--- src/rtl/dmem_arbiter.sv ---
// Data-memory arbiter: the CPU MEM stage has fixed priority, the DMA port uses idle cycles,
// and a starvation counter forces one DMA slot (with a CPU pipeline stall) after repeated denials.
module dmem_arbiter #(
    parameter int unsigned STARVE_LIMIT = 8
) (
    input  logic        Clk,
    input  logic        Clrn,
    input  logic        En,
    input  logic        cpu_req,
    input  logic        cpu_wr,
    input  logic [31:0] cpu_addr,
    input  logic [31:0] cpu_wdata,
    output logic [31:0] cpu_rdata,
    output logic        cpu_stall,
    input  logic        dma_req,
    input  logic        dma_wr,
    input  logic [31:0] dma_addr,
    input  logic [31:0] dma_wdata,
    output logic        dma_gnt,
    output logic [31:0] dma_rdata,
    output logic        dma_rvalid,
    output logic [31:0] mem_addr,
    output logic [31:0] mem_wdata,
    output logic        mem_we,
    input  logic [31:0] mem_rdata
);

    localparam int unsigned CNT_W = 8;

    typedef enum logic {
        ST_NORMAL = 1'b0,
        ST_FORCE  = 1'b1
    } state_t;

    state_t             state;
    state_t             state_nxt;
    logic [CNT_W-1:0]   cnt;
    logic [CNT_W-1:0]   cnt_nxt;
    logic [CNT_W-1:0]   cnt_inc;
    logic               cpu_req_m;
    logic               dma_req_m;
    logic               dma_sel;

    assign cpu_rdata = mem_rdata;

    // Ownership, strobes and next-state; requests are masked while in reset.
    always_comb begin
        cpu_req_m = cpu_req & Clrn;
        dma_req_m = dma_req & Clrn;
        cnt_inc   = cnt + CNT_W'(1);
        dma_sel   = 1'b0;
        mem_we    = 1'b0;
        dma_gnt   = 1'b0;
        cpu_stall = 1'b0;
        state_nxt = state;
        cnt_nxt   = cnt;

        case (state)
            ST_FORCE: begin
                dma_sel   = 1'b1;
                dma_gnt   = dma_req_m & En;
                cpu_stall = cpu_req_m;
                mem_we    = dma_wr & dma_req_m & En;
                state_nxt = ST_NORMAL;
                cnt_nxt   = '0;
            end
            default: begin
                if (cpu_req_m) begin
                    mem_we = cpu_wr & En;
                    if (dma_req_m) begin
                        cnt_nxt = cnt_inc;
                        if (cnt_inc == CNT_W'(STARVE_LIMIT)) begin
                            state_nxt = ST_FORCE;
                        end
                    end else begin
                        cnt_nxt = '0;
                    end
                end else if (dma_req_m) begin
                    dma_sel = 1'b1;
                    mem_we  = dma_wr & En;
                    dma_gnt = En;
                    cnt_nxt = '0;
                end else begin
                    cnt_nxt = '0;
                end
            end
        endcase

        mem_addr  = dma_sel ? dma_addr  : cpu_addr;
        mem_wdata = dma_sel ? dma_wdata : cpu_wdata;
    end

    // State, starvation counter and DMA read-return registers; En=0 freezes everything.
    always_ff @(posedge Clk or negedge Clrn) begin
        if (!Clrn) begin
            state      <= ST_NORMAL;
            cnt        <= '0;
            dma_rdata  <= '0;
            dma_rvalid <= 1'b0;
        end else if (En) begin
            state      <= state_nxt;
            cnt        <= cnt_nxt;
            dma_rvalid <= dma_gnt & ~dma_wr;
            if (dma_gnt && !dma_wr) begin
                dma_rdata <= mem_rdata;
            end
        end
    end

endmodule

--- config.mk ---
export PLATFORM = asap7
export DESIGN_NAME = dmem_arbiter
export DESIGN_NICKNAME = d
export VERILOG_FILES = /design/src/rtl/dmem_arbiter.sv
export SDC_FILE = /design/constraint.sdc
export NUM_CORES = 1
export LEC_CHECK = 0
export BUFFER_PORTS_ARGS = -buffer_cell BUFx2_ASAP7_75t_R
export CAP_MARGIN = 30
export CORE_MARGIN = 1.2
export CORE_UTILIZATION = 45
export CORNER = TC
export DETAILED_ROUTE_END_ITERATION = 8
export PLACE_DENSITY = 0.95
export SETUP_SLACK_MARGIN = 10.0
export SLEW_MARGIN = 20
export SYNTH_ARGS = -nofsm -noshare
export SYNTH_HDL_FRONTEND = slang
export SYNTH_SLANG_ARGS = --single-unit
--- constraint.sdc ---
# times in ps, capacitances in fF
create_clock -name Clk -period 620 [get_ports Clk]
set_input_delay 124 -clock Clk [delete_from_list [all_inputs] [get_ports Clk]]
set_output_delay 124 -clock Clk [all_outputs]
set_load 1 [all_outputs]
# Yosys cells after proc, flatten, opt, wreduce, memory -nomap -nowiden
# Index checks and enable logic that the tools add are counted.
# classes
n_addsub	1
mul	0
div	0
order_cmp	0
n_eq_ne	1
shift	0
n_mux	19
bitwise_logic	9
n_reduce_logical	3
# op_table
cell	count
32-bit two-way mux	2
8-bit two-way mux	3
1-bit two-way mux	14
8-bit by 1-bit adder with 8-bit output, second input constant	1
1-bit AND	8
8-bit by 4-bit == test with 1-bit output, second input constant	1
2-bit AND reduction	1
1-bit logical AND	1
1-bit logical NOT	1
1-bit NOT	1
# totals
regBits	42
latchBits	0
ramBits	0
mem_bits_ro	0
output_inout_bits	132
wordCells	37
memories	0

# Depth between registers and ports, before layout
# Gate-level depths: netlist of the first run.
# depth
depth_word	6
ltp_mapped	5

# Least setup slack after synthesis of the first run
# No wires, ideal clock.
# synth_path
path_type	input to output
startpoint	input port cpu_req
endpoint	output port mem_addr[10]
arrival_time_ps	256.2
required_ps	496.0
path_slack_ps	239.8
stages	5
n_path_buf	3
cell_sequence	BUFx4f BUFx3 BUFx2 OA211x2 AO21x2
# synth_between
elab_chain_cells	4
# synth_rtl
element	line_no	text
start: declaration	9	input logic cpu_req,
1-bit AND	48	cpu_req_m = cpu_req & Clrn;
1-bit two-way mux	68	if (cpu_req_m) begin
1-bit two-way mux	58	case (state)
32-bit two-way mux	89	mem_addr = dma_sel ? dma_addr : cpu_addr;
end: declaration	22	output logic [31:0] mem_addr,
# No other way between the ends.

# Worst setup path after layout of the first run
# layout_path
startpoint	input port dma_req
endpoint	output port mem_wdata[12]
# layout_between
elab_chain_cells	5
# layout_rtl
element	line_no	text
start: declaration	15	input logic dma_req,
1-bit AND	49	dma_req_m = dma_req & Clrn;
1-bit two-way mux	78	end else if (dma_req_m) begin
1-bit two-way mux	68	
1-bit two-way mux	58	
32-bit two-way mux	90	mem_wdata = dma_sel ? dma_wdata : cpu_wdata;
end: declaration	23	output logic [31:0] mem_wdata,
# No other way between the ends.

==> results.py, run 1 <==
metrics = {
    "floorplanning": {
        "ios": 299,
        "placementRows": 38,
        "die-area_um2": 168,
        "fp.coreArea_um2": 107,
        "die_h_um": 13.0,
        "die_x_um": 13.0,
        "start_util_pct": 46.7,
    },
    "route": {
        "wl_per_cell_um": 2.47,
        "dr.first_iter.drc_count": 161,
        "vias_per_cell": 7.37,
        "drt-pass1-iter-count": 4,
        "vias": 5562,
        "wl_um": 1860,
        "drtAntennaViolNets": 0,
        "drc": 0,
    },
    "logic_synthesis": {
        "yosysTopAreaCellShare_pct": 31.7,
        "synth_comb_area_leader": "compound AO/OA/AOI/OAI gates",
        "ys_top_cells_by_area": "DFFASRHQNx1 32%, OA211x2 15%, AO21x2 12%",
        "synth-simple-area-share_pct": 13.9,
        "syn_avg_cell_area_um2": 0.125,
        "synth_largest_area_cell": "DFFASRHQNx1",
        "yosys_warnings": 1,
        "ys_ff_latch": 42,
        "synth-xor-area-share_pct": 0,
        "synth_adder_area_share_pct": 0,
        "seq_area_frac_synth_pct": 31.7,
        "yosysUniqueCellTypes": 26,
        "synth-compound-area-share_pct": 37.7,
        "synthCells": 402,
        "synth.cell_area_um2": 50.2,
    },
    "timing": {
        "rsz0062_at_grt": "false",
        "worst_pin_slew_ps": 168,
        "finalMaxSlewViolations": 0,
        "setup_tns_ps": 0,
        "finalSetupViolCount": 0,
        "hold_viol_final": 0,
        "finalCriticalPeriod_ps": 507,
        "maxSlewHeadroom_pct": 47.6,
        "skew_ps": 5.97,
        "fmax_mhz": 1970,
        "min_period_over_period_pct": 81.7,
    },
    "power": {
        "power.density_mw_per_mm2": 3530,
        "switchingPower_mw": 0.0844,
        "peakVddDrop_mv": 1.20,
        "pwr-share-clk_pct": 15.4,
        "combPwrFrac_pct": 48.5,
        "intPower_mw": 0.166,
        "p_sw_share_pct": 33.7,
        "p_seq_share_pct": 36.1,
        "p_leak_nw": 52.1,
    },
    "final_layout": {
        "fin_nets": 845,
        "syn_to_final_growth_pct": 41.3,
        "utilization_pct": 66.0,
        "diodes": 0,
        "fill_cells": 539,
        "fin_area_um2": 70.9,
        "drive_gt1_share_pct": 70.1,
    },
    "critical_path": {
        "start_kind": "input pin",
        "crit_required_ps": 496,
        "worstPathArrival_ps": 383,
        "r2r_slack_ps": 284,
        "crit_path_end_kind": "primary output",
        "crit_fanout": 64,
        "r2r-start": "state$_DFFE_PN0P_",
        "r2r_end": "dma_rdata[8]$_DFFE_PN0P_",
        "rr_worst_depth": 3,
        "crit_type": "in2out",
    },
    "clocking": {
        "cts_tree": "built",
        "cts_root_buf": "BUFx2",
        "postCtsSetupRepairBufs": 0,
        "clock_sink_count": 42,
        "path_clk_slew_ps": 41,
        "clockBufferDepth": 2,
        "insertion_delay_ps": 56,
        "cts_resized": 0,
        "cts_made_buffers": 5,
        "cts_hold_buf": 0,
        "h-tree-depth": 2,
    },
    "worst_hold_path": {
        "hold_path_end": "dma_rvalid$_DFFE_PN0P_",
        "hold_depth": 2,
        "min_path_type": "reg2reg",
        "min_from": "dma_rvalid$_DFFE_PN0P_",
    },
    "grt": {
        "grt_pass1_wl_um": 2730,
        "grtUsageTotal_pct": 12.7,
        "grt_pass1_vias": 5057,
        "grt_max_degree": 65,
        "overflow": 0,
    },
    "placement": {
        "place_area_um2": 70.0,
        "place.detailed.hpwl_um": 1490,
        "portBuffers": 298,
        "place_congestion": 0.604,
    },
    "outcome": {
        "status": "finished clean",
    },
    "job": {
        "maxCapViolCount": 0,
    },
}
[layout by cell type, fill, tap and decap left out]
cell type,n
BUFx2,303
OA211x2,65
AO21x2,60
INVx1,44
DFFASRHQNx1,42
TIEHIx1,42
OR5x1,33
OA21x2,32
AO21x1,17
AND4x1,6
OR3x1,4
BUFx3,4
AND3x1,3
NOR2x1,3
BUFx6f,3
OAI21x1,2
AND5x2,2
AO32x1,2
OR2x2,2
AND5x1,2
INVx4,2
NAND2x2,1
NAND2x1,1
AND2x4,1
NOR3x1,1
OR4x1,1
INVx3,1
[power by group through the flow]
stage                     clock network [mW]  logic (mW)  registers (mW)
after CTS                             0.0385       0.121          0.0904
after global routing                  0.0409       0.127          0.0911
after detailed placement                   0       0.120          0.0928
final                                 0.0385       0.121          0.0903
after floorplan                            0      0.0695          0.0919
after global placement                     0       0.119          0.0926
[synthesized netlist by cell type, drive strengths merged]
master / count
AO21: 77
BUF: 77
OA211: 65
INV: 44
DFFASRHQN: 42
OR5: 33
OA21: 32
AND4: 6
AND5: 4
OR3: 4
AND3: 3
NOR2: 3
AO32: 2
NAND2: 2
OAI21: 2
OR2: 2
AND2: 1
NOR3: 1
OR4: 1
TIEHI: 1
[final cells by class]
type                       instances  area, µm²  share of cell area [%]
inverter                          44       1.92                    2.71
tie                               42       1.84                    2.59
multi-input combinational        238       25.9                    36.5
timing repair buffer             305       22.5                    31.7
sequential                        42       15.9                    22.5
clock inverter                     3      0.248                   0.350
tap                               76       2.22                    3.13
clock buffer                       5      0.365                   0.514
[stage by stage]
stage	total power, mW	instances	hold WS (ps)	setup WS [ps]
after floorplan	0.161	443	71.7	240
after detailed placement	0.213	745	70.5	125
after CTS	0.250	753	69.0	123
final	0.250	755	68.4	113
after global placement	0.212	745	70.7	131
after global routing	0.259	755	70.8	110
[critical path, cell delays in order]
cell and delay, ps:
BUFx2 24, NAND2x2 54, OAI21x1 20, BUFx3 63, AO21x2 50, BUFx2 21
[kinds of logic after synthesis]
logic type,Yosys count
AND/OR/NAND/NOR,60
flip-flops,42
AO/OA/AOI/OAI,178
other,1
buffers and inverters,121
[registers in the layout, indices dropped and copies added, names as in the netlist]
name        count
cnt             8
dma_rdata      32
dma_rvalid      1
state           1
[worst max-delay path by stage]
stage,to,slack [ps],startpoint,depth (start not counted)
floorplan,mem_addr[10],240,cpu_req,5
CTS,mem_wdata[12],123,dma_req,6
detailed placement,mem_addr[25],125,dma_req,6
finish,mem_wdata[12],113,dma_req,6
global route,mem_wdata[24],110,dma_req,6
global placement,mem_wdata[28],131,dma_req,6
[routing by layer]
metal / global-route usage [%] / wire, µm / vias up
M5: 5.30 / 130 / 0
M4: 7.08 / 322 / 133
M6: 0 / 0 / 0
M7: 0 / 0 / -
M1: - / - / 1973
M2: 26.1 / 574 / 2842
M3: 24.3 / 835 / 614
Power figures use the tool's default switching activity.
==> run 2, diff against run 1 <==
--- a/config.mk
+++ b/config.mk
@@ -8,10 +8,10 @@
 export BUFFER_PORTS_ARGS = -buffer_cell BUFx2_ASAP7_75t_R
 export CAP_MARGIN = 30
 export CORE_MARGIN = 1.2
-export CORE_UTILIZATION = 45
+export CORE_UTILIZATION = 43
 export CORNER = TC
 export DETAILED_ROUTE_END_ITERATION = 8
-export PLACE_DENSITY = 0.95
+export PLACE_DENSITY = 0.92
 export SETUP_SLACK_MARGIN = 10.0
 export SLEW_MARGIN = 20
 export SYNTH_ARGS = -nofsm -noshare
==> constraint.sdc (replaced) <==
# times in ps, capacitances in fF
create_clock -name Clk -period 530 [get_ports Clk]
set_input_delay 106 -clock Clk [delete_from_list [all_inputs] [get_ports Clk]]
set_output_delay 106 -clock Clk [all_outputs]
set_load 1 [all_outputs]
==> run 2 against run 1 <==
  * Design area grew 0.84%
  * Worst hold slack gained 2.1 ps
  * Via count grew 0.74%
  * Non-clock buffer count grew 2
  * Final cell count grew 0.53%
  * Clock skew shrank 2.2 ps
  * Critical path depth shrank 2
  * Sequential share of layout area shrank 0.19 points
  * Routed wire length is the same
  * Power grew 25%
  * Combinational power grew 17%
  * Critical path type is now reg2out
==> results.py, run 2 (synthesis gave the netlist of run 1 again) <==
metrics = {
    "clocking": {
        "cts_resized": 0,
        "cts_root_buf": "BUFx4",
        "clockBufferDepth": 2,
        "path_clk_slew_ps": 25,
        "insertion_delay_ps": 57,
        "cts_tree": "built",
        "postCtsSetupRepairBufs": 0,
        "h-tree-depth": 2,
        "cts_made_buffers": 5,
        "clock_sink_count": 42,
        "cts_hold_buf": 0,
    },
    "route": {
        "drc": 0,
        "wl_per_cell_um": 2.45,
        "vias_per_cell": 7.38,
        "drt-pass1-iter-count": 4,
        "dr.first_iter.drc_count": 92,
        "wl_m2_um": 608,
        "wl_m4_um": 331,
        "route.m3.wl_um": 834,
        "drtAntennaViolNets": 0,
        "wl_um": 1860,
        "vias": 5603,
    },
    "outcome": {
        "status": "finished clean",
    },
    "final_layout": {
        "mostFrequentLayoutCell": "BUFx2",
        "regMostFlops": "dma_rdata",
        "final_cell_mix": "298 x BUFx2, 65 x OA211x2, 60 x AO21x2, 44 x INVx1",
        "diodes": 0,
        "drive_gt1_share_pct": 70.2,
        "syn_to_final_growth_pct": 42.5,
        "largest_register_ffs": 32,
        "top_regs": "dma_rdata x32, cnt x8",
        "fin_nets": 847,
    },
    "timing": {
        "maxSlewHeadroom_pct": 31.6,
        "fmax_mhz": 2040,
        "whs_ps": 70.6,
        "rsz0062_at_grt": "false",
        "skew_ps": 3.79,
        "finalMaxSlewViolations": 0,
        "fin_ws_ps": 39.7,
        "min_period_over_period_pct": 92.5,
        "setup_tns_ps": 0,
        "worst_pin_slew_ps": 219,
        "hold_viol_final": 0,
        "finalSetupViolCount": 0,
        "finalCriticalPeriod_ps": 490,
    },
    "floorplanning": {
        "die_h_um": 13.2,
        "die_x_um": 13.2,
        "die-area_um2": 174,
        "placementRows": 39,
        "start_util_pct": 44.4,
        "fp.coreArea_um2": 113,
        "ios": 299,
    },
    "power": {
        "p_seq_share_pct": 34.1,
        "power.density_mw_per_mm2": 4360,
        "intPower_mw": 0.214,
        "p_sw_share_pct": 31.2,
        "p_leak_nw": 53.0,
        "combPwrFrac_pct": 45.6,
        "switchingPower_mw": 0.0973,
        "peakVddDrop_mv": 1.45,
        "pwr-share-clk_pct": 20.2,
    },
    "job": {
        "maxCapViolCount": 0,
    },
    "grt": {
        "grt_pass1_wl_um": 2780,
        "grt_pass1_vias": 5098,
        "grt_max_degree": 63,
        "grtUsageTotal_pct": 12.2,
        "overflow": 0,
    },
    "placement": {
        "place.detailed.hpwl_um": 1490,
        "place_congestion": 0.621,
        "post-place-ws_ps": 110,
        "portBuffers": 298,
    },
    "critical_path": {
        "crit_type": "reg2out",
        "crit_fanout": 37,
        "crit_path_end_kind": "primary output",
        "worstPathArrival_ps": 384,
        "crit_required_ps": 424,
        "start_kind": "register",
    },
    "worst_hold_path": {
        "min_path_type": "reg2reg",
    },
}
-- run 2: cell count changes in the layout (fill, tap and decap cells not counted) --
cell | before | now
BUFx8 | 0 | 1
INVx3 | 1 | 0
BUFx3 | 4 | 6
BUFx4 | 0 | 5
BUFx2 | 303 | 298
BUFx10 | 0 | 1
INVx4 | 2 | 1
-- run 2: final cells by class --
| type | count | area [µm²] |
|---|---|---|
| fill | 572 | 41.6 |
| multi-input combinational | 238 | 25.9 |
| timing repair buffer | 307 | 22.7 |
| sequential | 42 | 15.9 |
| tap | 78 | 2.27 |
| inverter | 44 | 1.92 |
| tie | 42 | 1.84 |
| clock buffer | 7 | 0.889 |
| clock inverter | 1 | 0.0875 |
-- run 2: power by group through the flow --
stage	clock network [mW]	registers, mW	logic (mW)
after floorplan	0	0.108	0.0813
after detailed placement	0	0.109	0.141
after global placement	0	0.108	0.140
after global routing	0.0662	0.107	0.149
after CTS	0.0634	0.107	0.142
final	0.0630	0.106	0.142
-- run 2: metrics by stage --
stage	util (%)	cells	instance area (µm²)	total power, mW
2_1_floorplan	-	443	52.0	0.189
3_3_place_gp	62.1	749	70.2	0.248
3_5_place_dp	62.1	749	70.2	0.250
4_1_cts	62.9	757	71.2	0.312
5_1_grt	63.2	759	71.5	0.322
6_report	63.2	759	71.5	0.312
-- run 2: routing by layer --
layer / vias to the layer above / GRT usage (%) / share of wire [%]
M1: 1977 / - / -
M2: 2869 / 26.9 / 33
M3: 634 / 23.1 / 45
M4: 123 / 6.36 / 18
M5: 0 / 3.71 / 4.7
M6: 0 / 0 / 0
M7: - / 0 / 0
-- run 2: worst paths after layout --
check                                       startpoint                         to  slack, ps  cells past startpoint
max in group asynchronous                         Clrn  dma_rdata[11]$_DFFE_PN0P_        405                      2
worst min register to register  dma_rvalid$_DFFE_PN0P_     dma_rvalid$_DFFE_PN0P_         71                      2
worst min-delay path            dma_rvalid$_DFFE_PN0P_     dma_rvalid$_DFFE_PN0P_         71                      2
worst max-delay path                 state$_DFFE_PN0P_              mem_wdata[17]         40                      4
worst max register to register       state$_DFFE_PN0P_   dma_rdata[9]$_DFFE_PN0P_        166                      3
min in group asynchronous                         Clrn     dma_rvalid$_DFFE_PN0P_         89                      2
-- run 2: critical path, cell delays in order, from the launching register on --
cell	delay [ps]
DFFASRHQNx1	145
BUFx3	66
OA211x2	56
AO21x2	27
BUFx2	21
==> run 3, diff against run 2 <==
--- a/config.mk
+++ b/config.mk
@@ -11,9 +11,9 @@
 export CORE_UTILIZATION = 43
 export CORNER = TC
 export DETAILED_ROUTE_END_ITERATION = 8
+export MAX_ROUTING_LAYER = M5
 export PLACE_DENSITY = 0.92
 export SETUP_SLACK_MARGIN = 10.0
-export SLEW_MARGIN = 20
 export SYNTH_ARGS = -nofsm -noshare
 export SYNTH_HDL_FRONTEND = slang
 export SYNTH_SLANG_ARGS = --single-unit
==> constraint.sdc (replaced) <==
# times in ps, capacitances in fF
create_clock -name Clk -period 530 [get_ports Clk]
set_input_delay 0 -clock Clk [delete_from_list [all_inputs] [get_ports Clk]]
set_output_delay 0 -clock Clk [all_outputs]
set_load 1 [all_outputs]
==> run 3 against run 2 <==
  * Design area is 2.8% higher
  * Clock skew is 0.80 ps lower
  * Routed wire length is 1.7% higher
  * First-iteration DRC count is 51% higher
  * Sequential share of layout area is 0.60 points lower
  * Sequential power hardly changed
  * Critical path type unchanged
  * Critical endpoint is now mem_wdata[5]
==> results.py, run 3 (synthesis gave the netlist of run 1 again) <==
metrics = {
    "placement": {
        "place_congestion": 0.596,
        "portBuffers": 298,
        "place.detailed.hpwl_um": 1410,
        "post-place-ws_ps": 224,
    },
    "timing": {
        "setup_tns_ps": 0,
        "maxSlewHeadroom_pct": 18.3,
        "hold_viol_final": 0,
        "finalMaxSlewViolations": 0,
        "worst_pin_slew_ps": 261,
        "finalSetupViolCount": 0,
        "rsz0062_at_grt": "false",
        "fmax_mhz": 2760,
        "finalCriticalPeriod_ps": 363,
        "fin_ws_ps": 167,
        "skew_ps": 2.99,
        "min_period_over_period_pct": 68.4,
    },
    "clocking": {
        "cts_tree": "built",
        "insertion_delay_ps": 56,
        "path_clk_slew_ps": 24,
        "clock_sink_count": 42,
        "cts_root_buf": "BUFx4",
        "cts_made_buffers": 5,
        "h-tree-depth": 2,
        "clockBufferDepth": 2,
        "cts_resized": 0,
    },
    "final_layout": {
        "largest_register_ffs": 32,
        "fin_nets": 878,
        "mostFrequentLayoutCell": "BUFx2",
        "syn_to_final_growth_pct": 46.4,
        "utilization_pct": 65.0,
        "regMostFlops": "dma_rdata",
        "top_regs": "dma_rdata x32, cnt x8",
        "diodes": 0,
        "drive_gt1_share_pct": 71.5,
        "final_cell_mix": "335 x BUFx2, 65 x OA211x2, 60 x AO21x2, 44 x INVx1",
    },
    "floorplanning": {
        "die_x_um": 13.2,
        "start_util_pct": 44.4,
        "placementRows": 39,
        "die_h_um": 13.2,
        "fp.coreArea_um2": 113,
        "ios": 299,
        "die-area_um2": 174,
    },
    "grt": {
        "grt_pass1_wl_um": 2820,
        "grtUsageTotal_pct": 16.1,
        "grt_max_degree": 97,
        "grt_pass1_vias": 5296,
        "overflow": 0,
    },
    "route": {
        "drtAntennaViolNets": 0,
        "vias_per_cell": 7.22,
        "drt-pass1-iter-count": 4,
        "wl_um": 1890,
        "dr.first_iter.drc_count": 139,
        "wl_per_cell_um": 2.40,
        "drc": 0,
        "vias": 5701,
    },
    "job": {
        "maxCapViolCount": 0,
    },
    "critical_path": {
        "start_kind": "register",
        "crit_fanout": 53,
        "crit_required_ps": 530,
        "crit_type": "reg2out",
        "crit_path_end_kind": "primary output",
        "worstPathArrival_ps": 363,
        "r2r_end": "dma_rdata[4]$_DFFE_PN0P_",
        "r2r_slack_ps": 214,
        "rr_worst_depth": 3,
        "r2r-start": "state$_DFFE_PN0P_",
    },
    "power": {
        "power.density_mw_per_mm2": 4280,
        "p_leak_nw": 54.5,
        "peakVddDrop_mv": 1.92,
    },
    "outcome": {
        "status": "finished clean",
    },
    "worst_hold_path": {
        "min_from": "En",
        "hold_path_end": "cnt[6]$_DFFE_PN0P_",
        "hold_depth": 4,
        "min_path_type": "in2reg",
    },
}
## run 3: cell types whose count changed in the layout (fill, tap and decap cells not counted), sizes merged
| cell | change |
|---|---|
| INV | -1 |
| BUF | +32 |
## run 3: repair_timing
item | CTS | global route
hold endpoints to repair | 76 | 0
hold buffers | 36 | 0
setup buffers | 0 | 0
## run 3: where the power goes
part	leakage (nW)	switching, mW	internal [mW]
Sequential	7.29	0.00556	0.101
Clock	1.21	0.0292	0.0331
Combinational	46.0	0.0620	0.0841
Total	54.5	0.0968	0.218
## run 3: stage by stage
stage	total power, mW	hold slack (ps)	std cells	cell area (µm²)
global placement	0.247	32.0	746	69.9
CTS	0.314	5.21	790	73.5
floorplan	0.189	-21.2	443	52.0
detailed placement	0.249	31.9	746	69.9
finish	0.315	6.23	790	73.5
global route	0.325	7.69	790	73.5
## run 3: how the worst max path moves through the flow
stage	start	to	slack, ps	cells past startpoint
floorplan	state$_DFFE_PN0P_	dma_rdata[10]$_DFFE_PN0P_	305	4
global placement	state$_DFFE_PN0P_	dma_rdata[3]$_DFFE_PN0P_	231	3
detailed placement	state$_DFFE_PN0P_	dma_rdata[11]$_DFFE_PN0P_	224	3
CTS	state$_DFFE_PN0P_	mem_addr[27]	182	4
global route	state$_DFFE_PN0P_	mem_wdata[27]	167	4
finish	state$_DFFE_PN0P_	mem_wdata[5]	167	4
## run 3: critical path, cell delays in order (launching register included)
cell and delay, ps:
DFFASRHQNx1 111, BUFx3 63, OA211x2 65, AO21x2 28, BUFx2 21
## run 3: final cells by class
class | instances | area [µm²]
sequential | 42 | 15.9
tap | 78 | 2.27
clock buffer | 8 | 0.962
multi-input combinational | 238 | 25.9
tie | 42 | 1.84
timing repair buffer | 338 | 24.7
fill | 562 | 39.6
inverter | 44 | 1.92
## run 3: metal layers
metal,GRT usage (%),routed length [µm],vias to the layer above
M1,-,-,2039
M2,26.9,624,2879
M3,23.2,832,645
M4,6.18,314,138
M5,4.86,123,0
M6,-,0,0
M7,-,0,-
